File: src/rtl/div_unit.sv
// Iterative 32-bit divider: restoring shift-subtract, one quotient bit per clock.
// Signed mode divides magnitudes and corrects signs at the end (truncation toward zero).
//
// state  | meaning
// -------+---------------------------------------------------------------
// IDLE   | waiting for start; operands captured on the start edge
// RUN    | 32 shift-subtract steps, counter 0..31
// FINISH | sign correction, result registers loaded, done pulsed
module div_unit (
  input  logic        clock,
  input  logic        reset,
  input  logic        start,
  input  logic        signed_op,
  input  logic [31:0] A,
  input  logic [31:0] B,
  output logic        busy,
  output logic        done,
  output logic [31:0] quotient,
  output logic [31:0] remainder,
  output logic        div_by_zero
);

  typedef enum logic [1:0] {
    IDLE   = 2'd0,
    RUN    = 2'd1,
    FINISH = 2'd2
  } state_t;

  state_t      state, state_nx;
  logic [4:0]  cnt;
  logic [31:0] dvd_q;     // dividend shifts out of the top, quotient bits shift in
  logic [31:0] dvs;       // divisor magnitude
  logic [31:0] prem;      // partial remainder, always below the divisor
  logic [31:0] a_orig;    // uncorrected dividend, returned as remainder on divide-by-zero
  logic        sign_q;
  logic        sign_r;
  logic        zero_div;
  logic [31:0] a_mag;
  logic [31:0] b_mag;
  logic [32:0] prem_sh;
  logic [32:0] diff;

  // Operand magnitudes for the capture edge
  always_comb begin
    a_mag = (signed_op && A[31]) ? (~A + 32'd1) : A;
    b_mag = (signed_op && B[31]) ? (~B + 32'd1) : B;
  end

  // One restoring step: the 33-bit shifted remainder minus the divisor; bit 32 is the borrow
  always_comb begin
    prem_sh = {prem, dvd_q[31]};
    diff    = prem_sh - {1'b0, dvs};
  end

  // State register
  always_ff @(posedge clock or posedge reset) begin
    if (reset) state <= IDLE;
    else       state <= state_nx;
  end

  // Next-state decode
  always_comb begin
    state_nx = state;
    case (state)
      IDLE:    if (start) state_nx = (B == 32'd0) ? FINISH : RUN;
      RUN:     if (cnt == 5'd31) state_nx = FINISH;
      FINISH:  state_nx = IDLE;
      default: state_nx = IDLE;
    endcase
  end

  // Datapath, step counter and registered outputs
  always_ff @(posedge clock or posedge reset) begin
    if (reset) begin
      cnt         <= 5'd0;
      dvd_q       <= 32'd0;
      dvs         <= 32'd0;
      prem        <= 32'd0;
      a_orig      <= 32'd0;
      sign_q      <= 1'b0;
      sign_r      <= 1'b0;
      zero_div    <= 1'b0;
      busy        <= 1'b0;
      done        <= 1'b0;
      quotient    <= 32'd0;
      remainder   <= 32'd0;
      div_by_zero <= 1'b0;
    end else begin
      done <= 1'b0;
      case (state)
        IDLE: begin
          if (start) begin
            dvd_q    <= a_mag;
            dvs      <= b_mag;
            prem     <= 32'd0;
            a_orig   <= A;
            cnt      <= 5'd0;
            sign_q   <= signed_op & (A[31] ^ B[31]);
            sign_r   <= signed_op & A[31];
            zero_div <= (B == 32'd0);
            busy     <= 1'b1;
          end
        end
        RUN: begin
          cnt <= cnt + 5'd1;
          if (!diff[32]) begin
            prem  <= diff[31:0];
            dvd_q <= {dvd_q[30:0], 1'b1};
          end else begin
            prem  <= prem_sh[31:0];
            dvd_q <= {dvd_q[30:0], 1'b0};
          end
        end
        FINISH: begin
          busy <= 1'b0;
          done <= 1'b1;
          if (zero_div) begin
            quotient    <= 32'hFFFF_FFFF;
            remainder   <= a_orig;
            div_by_zero <= 1'b1;
          end else begin
            quotient    <= sign_q ? (~dvd_q + 32'd1) : dvd_q;
            remainder   <= sign_r ? (~prem + 32'd1) : prem;
            div_by_zero <= 1'b0;
          end
        end
        default: ;
      endcase
    end
  end

endmodule

File: config.mk
export PLATFORM = asap7
export DESIGN_NAME = div_unit
export DESIGN_NICKNAME = d
export VERILOG_FILES = /design/src/rtl/div_unit.sv
export SDC_FILE = /design/constraint.sdc
export NUM_CORES = 1
export LEC_CHECK = 0
export BUFFER_PORTS_ARGS = -buffer_cell BUFx4_ASAP7_75t_R
export CORE_UTILIZATION = 64
export CORNER = BC
export CTS_CLUSTER_SIZE = 20
export DETAILED_ROUTE_END_ITERATION = 10
export PLACE_DENSITY = 0.86
export SETUP_SLACK_MARGIN = 20.0
export SLEW_MARGIN = 0
export SYNTH_ARGS = -nofsm -noshare
export SYNTH_HDL_FRONTEND = slang
export SYNTH_SLANG_ARGS = --single-unit
File: constraint.sdc
# times in ps, capacitances in fF
create_clock -name clock -period 1240 [get_ports clock]
set_input_delay 124 -clock clock [delete_from_list [all_inputs] [get_ports clock]]
set_output_delay 124 -clock clock [all_outputs]
set_load 10 [all_outputs]
# After elaboration in Yosys (flattened, before gate mapping)
# Cells that the tools add are included.
dict set report totals {
  elab_cells 64
  regBits 205
  in_bits 68
  out_inout_bits 67
}
dict set report op_classes {
  n_addsub 6
  n_reduce_logical 10
  eq_ne 5
  n_bitwise 7
  n_mux 22
}
# operator count
set op_table {}
lappend op_table {{$mux W32} 9}
lappend op_table {{$add A32 B1 Y32 const B} 4}
lappend op_table {{$not A32 Y32} 4}
lappend op_table {{$pmux W32 S2} 2}
lappend op_table {{$sub A33 B32 Y33} 1}
lappend op_table {{$logic_not A32 Y1} 1}
lappend op_table {{$pmux W5 S2} 1}
lappend op_table {{$reduce_and A2 Y1} 4}
lappend op_table {{$mux W2} 3}
lappend op_table {{$add A5 B1 Y5 const B} 1}
lappend op_table {{$eq A5 B5 Y1 const B} 1}
lappend op_table {{$mux W5} 1}
lappend op_table {{$mux W1} 4}
lappend op_table {{$ne A2 B2 Y1 const B} 2}
lappend op_table {{$pmux W2 S2} 1}
lappend op_table {{$reduce_bool A2 Y1} 2}
lappend op_table {{$and A1 B1 Y1} 2}
lappend op_table {{$eq A2 B1 Y1 const B} 1}
lappend op_table {{$eq A2 B2 Y1 const B} 1}
lappend op_table {{$logic_and A1 B1 Y1} 2}
lappend op_table {{$logic_not A2 Y1} 1}
lappend op_table {{$pmux W1 S2} 1}
lappend op_table {{$xor A1 B1 Y1} 1}

# Logic depth before layout (Yosys ltp)
# Gate-level depths: netlist of the first run.
dict set report logic_depth {
  word_depth 5
  ltp_mapped 14
  mapped_depth_nobuf 13
}

# Worst setup path after synthesis of the first run
# No wires, ideal clock.
dict set report synth_path {
  kind {input port to flip-flop}
  startpoint {in B[4]}
  endpoint {reg state[1]}
  required_ps 1225.3
  path_stages 10
  setup_slack_ps 801.0
  t_arrival_ps 424.3
  setup_time_ps 14.7
  path_buffers 0
  path_cell_list {OR5x1 -> OR5x2 -> OR3x2 -> OR3x2 -> OR3x2 -> OR3x2 -> OR4x2 -> OR3x1 -> AO221x1 -> INVx1}
}
dict set report synth_between {
  elab_chain_cells 4
}
# element line_no
set synth_lines {}
lappend synth_lines {{start: declaration} 15} ;# input logic [31:0] B,
lappend synth_lines {{$logic_not A32 Y1} 65} ;# IDLE: if (start) state_nx = (B == 32'd0) ? FINISH : RUN;
lappend synth_lines {{$mux W2 (2 in series)} 65}
lappend synth_lines {{$pmux W2 S2} 64} ;# case (state)
lappend synth_lines {{end signal: assignment} 58} ;# else state <= state_nx;
lappend synth_lines {{end: declaration} 29} ;# state_t state, state_nx;
# Every way passes these cells. The select of a mux whose other input is x is not followed.
# A chain may end at the register's enable or synchronous reset.

# Worst setup path in the final report of the first run
dict set report layout_path {
  startpoint {reg state[0]}
  endpoint {reg dvs[28]}
}
dict set report layout_between {
  elab_chain_cells 2
}
# element line_no
set layout_lines {}
lappend layout_lines {{$logic_not A2 Y1} 90} ;# case (state)
lappend layout_lines {{$reduce_and A2 Y1 (no source line)} -}
lappend layout_lines {{end signal: assignment} 94} ;# dvs <= b_mag;
lappend layout_lines {{end: declaration} 32} ;# logic [31:0] dvs;
# Every way passes these cells.

==> results of run 1 <==
through the flow:
step | instance area, um2 | utilization | total power [mW] | instances | worst slack [ps]
after floorplan | 221 | - | 1.61 | 1712 | 728
after global placement | 233 | 0.709 | 1.75 | 1893 | 760
after detailed placement | 233 | 0.709 | 1.76 | 1893 | 756
after CTS | 239 | 0.729 | 1.98 | 1936 | 754
after global routing | 239 | 0.729 | 2.05 | 1936 | 707
final | 239 | 0.729 | 1.99 | 1936 | 703
cell type report:
class,count,area (um2)
multi-input combinational,1069,122
fill,1621,89.0
sequential,205,77.7
timing repair buffer,142,14.4
tie,205,8.97
clock buffer,43,6.55
inverter,138,6.07
tap,134,3.91
report_power, final:
part / total [mW] / internal [mW] / switching (mW)
Combinational: 1.19 / 0.593 / 0.598
Sequential: 0.579 / 0.422 / 0.157
Clock: 0.221 / 0.132 / 0.0888
metal layers:
metal | vias to the layer above | wire (um) | track usage
M1 | 5603 | - | -
M2 | 8419 | 1470 | 0.303
M6 | 0 | 0 | 0
M4 | 122 | 526 | 0.0206
M7 | - | 0 | 0
M5 | 0 | 118 | 0.0249
M3 | 1109 | 2220 | 0.268
cells by family after synthesis:
family,Yosys count,synth area share
XOR/XNOR,169,0.128
AND/OR/NAND/NOR,410,0.181
other,1,0.000206
AO/OA/AOI/OAI,476,0.255
adder cells (fa/ha/maj),14,0.00900
buffers and inverters,233,0.0611
flip-flops,205,0.366
flip-flops by register name, indices dropped and copies added, names as in the netlist:
register,cells
dvs,32
dvd_q,32
remainder,32
a_orig,32
quotient,32
state,2
sign_r,1
done,1
cnt,5
busy,1
sign_q,1
div_by_zero,1
prem,32
zero_div,1
worst max-delay path by stage:
stage / from / end / slack (ps) / cells past startpoint
2_1_floorplan: reset / a_orig[0] / 728 / 1
3_3_place_gp: state[0] / dvs[28] / 760 / 7
3_5_place_dp: state[0] / dvs[28] / 756 / 7
6_report: state[0] / dvs[28] / 703 / 7
4_1_cts: state[0] / dvs[28] / 754 / 7
5_1_grt: state[0] / dvs[28] / 707 / 7
synthesized netlist by cell type (42+ instances only):
master       count  area (um2)
OAI21x1         44        5.13
NAND2x1         83        7.26
AND2x2          94        8.22
OA21x2         117        11.9
DFFASRHQNx1    205        77.7
INVx1          138        6.04
AO32x1          42        4.90
AO21x1         117        10.2
OR3x1           43        3.76
BUFx2           94        6.85
AND3x1          62        5.42
XNOR2x2        142        22.8
placed cells by master, fill, tap and decap left out, types with 30 or more instances in the layout:
master | Yosys | routed
OR2x2 | 39 | 39
XNOR2x2 | 142 | 142
OA21x2 | 117 | 117
INVx1 | 138 | 137
NAND2x1 | 83 | 81
AO32x1 | 42 | 42
TIEHIx1 | 1 | 205
BUFx4 | 0 | 137
AND3x1 | 62 | 62
AOI22x1 | 33 | 33
AO21x1 | 117 | 117
AND2x2 | 94 | 94
DFFASRHQNx1 | 205 | 205
AO221x1 | 38 | 38
OR3x1 | 43 | 43
OAI21x1 | 44 | 44
AOI21x1 | 30 | 30
critical path: stages (launching register included):
cell         delay (ps)
DFFASRHQNx1          60
INVx1                10
BUFx3                34
NAND2x1             118
NAND2x2             113
BUFx3                70
AND2x2               34
AOI21x1               9
==> results.sh, run 1 <==
export IMPL_post_cts_setup_buffer_count=0
export IMPL_core_um2=328
export IMPL_rsz0062_at_grt="no"
export IMPL_wl_um=4330
export IMPL_reg2reg_slack_ps=703
export IMPL_setup_tns_ps=0
export IMPL_avgSynthCellArea_um2=0.141
export IMPL_ctsHoldBuffers=0
export IMPL_synth_ff_type="DFFASRHQNx1"
export IMPL_postRouteAntennaNets=0
export IMPL_rr_worst_depth=7
export IMPL_slew_headroom=0.194
export IMPL_cts_resized=0
export IMPL_rows=67
export IMPL_die_w_um=20.2
export IMPL_rr_endpoint="dvs[28]"
export IMPL_dieArea_um2=408
export IMPL_critical_path_arrival_ps=595
export IMPL_diodes=0
export IMPL_wire_per_inst_um=2.24
export IMPL_status="finished, final reports clean"
export IMPL_cts_htree_levels=1
export IMPL_ys_seq_elements=205
export IMPL_dr_pass1_iters=4
export IMPL_area_growth_pct=12.7
export IMPL_hold_class="reg -> reg"
export IMPL_grt_max_degree=89
export IMPL_via_per_inst=7.88
export IMPL_clk_pin_slew_worst_paths_ps=12
export IMPL_p_leak_nw=138
export IMPL_clk_latency_ps=73
export IMPL_netlist_instances=1508
export IMPL_layout_drive_gt1_share=0.370
export IMPL_power_density_nw_per_um2=8320
export IMPL_worst_slew_pin_slew_ps=258
export IMPL_ys_warn_count=1
export IMPL_drc=0
export IMPL_place_congestion=0.585
export IMPL_synth_cell_type_count=43
export IMPL_holdPathStages=1
export IMPL_finalCriticalPeriod_ps=537
export IMPL_chipHeight_um=20.2
export IMPL_finalCritPeriodShare=0.433
export IMPL_drtIter0Drc=378
export IMPL_hold_viol=0
export IMPL_initial_core_util=0.647
export IMPL_netlist_area_um2=212
export IMPL_timing_hold_ws_ps=38.6
export IMPL_hold_path_end="quotient[28]"
export IMPL_finClkSkew_ps=4.63
export IMPL_cp_end_kind="register"
export IMPL_grt_ovfl_total=0
export IMPL_cts_tree="done"
export IMPL_grt_use_total=0.127
export IMPL_cts_buffers=24
export IMPL_clock_path_buffers=3
export IMPL_required_ps=1298
export IMPL_max_freq_mhz=1860
export IMPL_root_buffer="BUFx4"
export IMPL_synth_seq_area_share=0.366
export IMPL_io_pins=135
export IMPL_hold_start="quotient[28]"
export IMPL_worstSetupStartpointType="register"
export IMPL_ir_drop_v=0.00241
export IMPL_grt_pass1_wl_um=6870
export IMPL_vias=15300
export IMPL_clock_sinks=205
export IMPL_ys_async_sr_fraction=1.00
export IMPL_worstSetupPathType="reg -> reg"
export IMPL_cap_violations=0
export IMPL_critPathMaxFanout=56
export IMPL_port_buffers=134
export IMPL_slew_violations=0
export IMPL_setup_viol=0
export IMPL_grt_pass1_vias=13800
export IMPL_nNetsFinal=1854
export IMPL_dp_hpwl_um=3210
export IMPL_r2r_start="state[0]"
No activity file was read; power rests on OpenSTA's default activity.
==> inputs of run 2 (changes only) <==
--- a/config.mk
+++ b/config.mk
@@ -6,11 +6,11 @@
 export NUM_CORES = 1
 export LEC_CHECK = 0
 export BUFFER_PORTS_ARGS = -buffer_cell BUFx4_ASAP7_75t_R
-export CORE_UTILIZATION = 64
+export CORE_UTILIZATION = 61
 export CORNER = BC
 export CTS_CLUSTER_SIZE = 20
 export DETAILED_ROUTE_END_ITERATION = 10
-export PLACE_DENSITY = 0.86
+export PLACE_DENSITY = 0.83
 export SETUP_SLACK_MARGIN = 20.0
 export SLEW_MARGIN = 0
 export SYNTH_ARGS = -nofsm -noshare
==> constraint.sdc (replaced) <==
# times in ps, capacitances in fF
create_clock -name clock -period 540 [get_ports clock]
set_input_delay 54 -clock clock [delete_from_list [all_inputs] [get_ports clock]]
set_output_delay 54 -clock clock [all_outputs]
set_load 10 [all_outputs]
==> results.sh, run 2 (same netlist as run 1, synthesis figures left out) <==
export IMPL_chipHeight_um=20.7
export IMPL_ir_drop_v=0.00544
export IMPL_rsz0062_at_grt="no"
export IMPL_dr_pass1_iters=4
export IMPL_die_w_um=20.7
export IMPL_critPathTopFamily="compound AO/OA/AOI/OAI gates"
export IMPL_finalCriticalPeriod_ps=415
export IMPL_crit_cells=12
export IMPL_dpl_cell_area_um2=233
export IMPL_rows=68
export IMPL_setup_slack_ps=125
export IMPL_nFillCells=1768
export IMPL_core_um2=341
export IMPL_initial_core_util=0.622
export IMPL_finClkSkew_ps=6.32
export IMPL_dp_slack_ps=135
export IMPL_io_pins=135
export IMPL_via_per_inst=7.84
export IMPL_grt_max_degree=74
export IMPL_dp_hpwl_um=3280
export IMPL_crit_path_max_incr_delay_ps=67
export IMPL_slew_headroom=0.196
export IMPL_setup_viol=0
export IMPL_timing_hold_ws_ps=2.67
export IMPL_worstSetupPathType="reg -> reg"
export IMPL_clock_path_buffers=3
export IMPL_layout_common_cells="DFFASRHQNx1 (205), TIEHIx1 (205), XNOR2x2 (142)"
export IMPL_critical_path_arrival_ps=474
export IMPL_cts_htree_levels=1
export IMPL_finalCritPeriodShare=0.769
export IMPL_worst_slew_pin_slew_ps=257
export IMPL_cts_tree="done"
export IMPL_m2_length_um=1530
export IMPL_rr_worst_depth=12
export IMPL_critPathMaxFanout=31
export IMPL_wl_um=4460
export IMPL_cts_resized=0
export IMPL_post_route_util=0.712
export IMPL_drc=0
export IMPL_cap_violations=0
export IMPL_multi_input_area_um2=122
export IMPL_crit_chain="INVx1 > FAx1 > INVx1 > OA211x2 > OA31x2 > AO21x1 > AO21x1 > NAND3x1 > AO211x2 > BUFx3 > AO21x1 > AO32x1"
export IMPL_area_growth_pct=14.4
export IMPL_register_area_um2=77.7
export IMPL_place_congestion=0.608
export IMPL_diodes=0
export IMPL_clock_sinks=205
export IMPL_grt_pass1_wl_um=7070
export IMPL_grt_pass1_vias=14100
export IMPL_wl_m4_um=515
export IMPL_root_buffer="BUFx4"
export IMPL_holdPathStages=3
export IMPL_power_density_nw_per_um2=19000
export IMPL_design_area_um2=243
export IMPL_cts_buffers=25
export IMPL_setup_tns_ps=0
export IMPL_port_buffers=134
export IMPL_critPathBufInv=3
export IMPL_drtIter0Drc=512
export IMPL_grt_ovfl_total=0
export IMPL_wire_per_inst_um=2.25
export IMPL_grt_use_total=0.124
export IMPL_clk_pin_slew_worst_paths_ps=13
export IMPL_required_ps=599
export IMPL_slowest_stage="AO211x2"
export IMPL_slew_violations=0
export IMPL_wl_m3_um=2290
export IMPL_status="finished, final reports clean"
export IMPL_nNetsFinal=1895
export IMPL_cpMostUsedCell="AO21x1"
export IMPL_dieArea_um2=426
export IMPL_p_leak_nw=141
export IMPL_max_freq_mhz=2410
export IMPL_layout_drive_gt1_share=0.384
export IMPL_clk_latency_ps=75
export IMPL_hold_viol=0
export IMPL_vias=15500
export IMPL_worstSetupStartpointType="register"
export IMPL_hold_class="in -> reg"
export IMPL_cp_end_kind="register"
export IMPL_postRouteAntennaNets=0
-- run 2: final cells by class --
type / count / area share
flip-flops and latches: 205 / 0.320
multi-input cells: 1069 / 0.501
inverters: 138 / 0.0250
clock inverters: 2 / 0.000841
clock buffers: 43 / 0.0277
repair buffers: 182 / 0.0722
well taps: 136 / 0.0163
tie cells: 205 / 0.0369
-- run 2: what timing repair did --
item                                   4_1_cts  5_1_grt
hold buffers                                26        9
endpoints found under the hold margin       26        9
setup buffers                                0        0
-- run 2: stage by stage --
stage | std cells | power (mW)
after floorplan | 1712 | 3.70
after global placement | 1900 | 4.02
after detailed placement | 1900 | 4.06
after CTS | 1971 | 4.59
after global routing | 1980 | 4.74
final | 1980 | 4.60
-- run 2: final timing paths --
check / start / endpoint / slack (ps)
worst max-delay path: prem[0] / prem[15] / 125
worst min-delay path: B[27] / dvs[27] / 3
worst max register to register: prem[0] / prem[15] / 125
worst min register to register: quotient[26] / quotient[26] / 38
max in group asynchronous: reset / remainder[12] / 403
min in group asynchronous: reset / remainder[17] / 5
-- run 2: per-layer routing --
metal,vias to the layer above,track usage,share of wire
M1,5685,-,-
M2,8677,0.294,0.34
M3,1048,0.262,0.51
M4,120,0.0226,0.12
M5,0,0.0251,0.026
M6,0,0,0
M7,-,0,0
-- run 2: worst register-to-register path: stages, from the launching register on --
cell         delay [ps]
DFFASRHQNx1          63
INVx1                24
FAx1                 35
INVx1                 9
OA211x2              30
OA31x2               20
AO21x1               21
AO21x1               27
NAND3x1              18
AO211x2              68
BUFx3                46
AO21x1               22
AO32x1               18
-- run 2: where the power goes --
part	internal, mW	total (mW)	switching [mW]
clock	0.318	0.532	0.214
sequential	0.968	1.33	0.363
combinational	1.36	2.74	1.38
total	2.65	4.60	1.96
==> inputs of run 3 (changes only) <==
--- a/config.mk
+++ b/config.mk
@@ -6,11 +6,11 @@
 export NUM_CORES = 1
 export LEC_CHECK = 0
 export BUFFER_PORTS_ARGS = -buffer_cell BUFx4_ASAP7_75t_R
-export CORE_UTILIZATION = 61
+export CORE_UTILIZATION = 55
 export CORNER = BC
 export CTS_CLUSTER_SIZE = 20
 export DETAILED_ROUTE_END_ITERATION = 10
-export PLACE_DENSITY = 0.83
+export PLACE_DENSITY = 0.79
 export SETUP_SLACK_MARGIN = 20.0
 export SLEW_MARGIN = 0
 export SYNTH_ARGS = -nofsm -noshare
==> constraint.sdc (replaced) <==
# times in ps, capacitances in fF
create_clock -name clock -period 366 [get_ports clock]
set_input_delay 36.6 -clock clock [delete_from_list [all_inputs] [get_ports clock]]
set_output_delay 36.6 -clock clock [all_outputs]
set_load 10 [all_outputs]
==> results.sh, run 3 (same netlist as run 1, synthesis figures left out) <==
export IMPL_status="finished, final reports clean"
export IMPL_finClkSkew_ps=7.40
export IMPL_chipHeight_um=21.6
export IMPL_power_density_nw_per_um2=27400
export IMPL_layout_drive_gt1_share=0.417
export IMPL_drc=0
export IMPL_nNetsFinal=1996
export IMPL_rows=72
export IMPL_cp_end_kind="register"
export IMPL_root_buffer="BUFx4"
export IMPL_wl_um=4770
export IMPL_setup_slack_ps=26.0
export IMPL_grt_pass1_vias=14400
export IMPL_place_congestion=0.574
export IMPL_worstSetupPathType="reg -> reg"
export IMPL_grt_pass1_wl_um=7400
export IMPL_hold_class="in -> async"
export IMPL_rsz0062_at_grt="no"
export IMPL_critPathBufInv=2
export IMPL_core_um2=381
export IMPL_postRouteAntennaNets=0
export IMPL_dp_slack_ps=1.10
export IMPL_clock_path_buffers=3
export IMPL_critPathMaxFanout=12
export IMPL_grt_max_degree=61
export IMPL_worstSetupStartpointType="register"
export IMPL_dr_pass1_iters=4
export IMPL_critical_path_arrival_ps=395
export IMPL_worst_slew_pin_slew_ps=182
export IMPL_clk_pin_slew_worst_paths_ps=13
export IMPL_crit_chain="NAND2x1 > FAx1 > INVx1 > OA211x2 > OA31x2 > AO21x2 > AO21x2 > AND4x2 > AO211x2 > BUFx4f > AO21x1 > AO32x1"
export IMPL_layout_common_cells="DFFASRHQNx1 (205), TIEHIx1 (205), XNOR2x2 (142)"
export IMPL_vias=16100
export IMPL_setup_viol=0
export IMPL_area_growth_pct=18.5
export IMPL_grt_use_total=0.121
export IMPL_reg2reg_slack_ps=26
export IMPL_ir_drop_v=0.0123
export IMPL_initial_core_util=0.557
export IMPL_die_w_um=21.6
export IMPL_slew_headroom=0.431
export IMPL_clk_latency_ps=75
export IMPL_p_leak_nw=147
export IMPL_dpl_cell_area_um2=236
export IMPL_diodes=0
export IMPL_crit_path_start="dvd_q[31]"
export IMPL_cts_buffers=26
export IMPL_cap_violations=0
export IMPL_rr_worst_depth=12
export IMPL_cts_htree_levels=1
export IMPL_setup_tns_ps=0
export IMPL_io_pins=135
export IMPL_dieArea_um2=468
export IMPL_cpMostUsedCell="AO21x2"
export IMPL_crit_path_max_incr_delay_ps=50
export IMPL_slowest_stage="DFFASRHQNx1"
export IMPL_required_ps=421
export IMPL_finalCritPeriodShare=0.929
export IMPL_crit_cells=12
export IMPL_design_area_um2=252
export IMPL_max_freq_mhz=2940
export IMPL_power_total_mw=6.90
export IMPL_slew_violations=0
export IMPL_grt_ovfl_total=0
export IMPL_r2r_start="dvd_q[31]"
export IMPL_clock_sinks=205
export IMPL_via_per_inst=7.70
export IMPL_finalCriticalPeriod_ps=340
export IMPL_rr_endpoint="prem[10]"
export IMPL_critPathTopFamily="compound AO/OA/AOI/OAI gates"
export IMPL_hold_viol=0
export IMPL_dp_hpwl_um=3460
export IMPL_drtIter0Drc=399
export IMPL_cts_tree="done"
export IMPL_wire_per_inst_um=2.28
export IMPL_port_buffers=134
[run 3: changes by cell type in the layout (fill, tap and decap cells not counted), sizes merged]
cell     before  now
BUF         225  324
INV         140  138
AO211         2    3
CKINVDC       0    1
[run 3: what timing repair did]
| item | CTS | global route |
|---|---|---|
| pin swaps | 1 | 5 |
| resized for setup | 0 | 6 |
| endpoints found under the setup margin | 12 | 20 |
| endpoints found under the hold margin | 113 | 1 |
| hold buffers | 104 | 1 |
| gates cloned | 0 | 1 |
| setup buffers | 1 | 2 |
[run 3: how the worst max path moves through the flow]
stage               end  slack (ps)
5_1_grt        prem[12]          18
4_1_cts        prem[10]          22
2_1_floorplan  prem[31]          20
3_5_place_dp   zero_div           1
3_3_place_gp   state[1]           4
6_report       prem[10]          26
[run 3: area by class of cell]
cell class | count | area (um2)
tap | 144 | 4.20
fill | 1927 | 130
clock inverter | 1 | 0.321
sequential | 205 | 77.7
tie | 205 | 8.97
timing repair buffer | 281 | 25.4
multi-input combinational | 1070 | 122
inverter | 138 | 6.08
clock buffer | 43 | 6.82
[run 3: routing by layer]
layer  part of all wire  wire length [um]  vias to the layer above  GRT usage
M1                    -                 -                     5886          -
M2                 0.34              1630                     8893      0.287
M3                 0.51              2420                     1163      0.258
M4                 0.12               587                      135     0.0243
M5                0.025               120                        0     0.0198
M6                    0                 0                        0          0
M7                    0                 0                        -          0
[run 3: worst min-delay path, stage by stage]
cell and delay, ps:
BUFx2 10, BUFx4 17, BUFx2 15, INVx4 16
[run 3: power by group]
group	internal [mW]	switching, mW
clock	0.476	0.313
sequential	1.43	0.508
combinational	2.07	2.11
[run 3: metrics by stage]
stage                     hold WS, ps  instances  utilization
after floorplan                  36.9       1712            -
after global placement           38.2       1934        0.619
after detailed placement         38.5       1934        0.619
after CTS                       0.623       2083        0.658
after global routing            0.430       2087        0.660
final                           0.878       2087        0.660
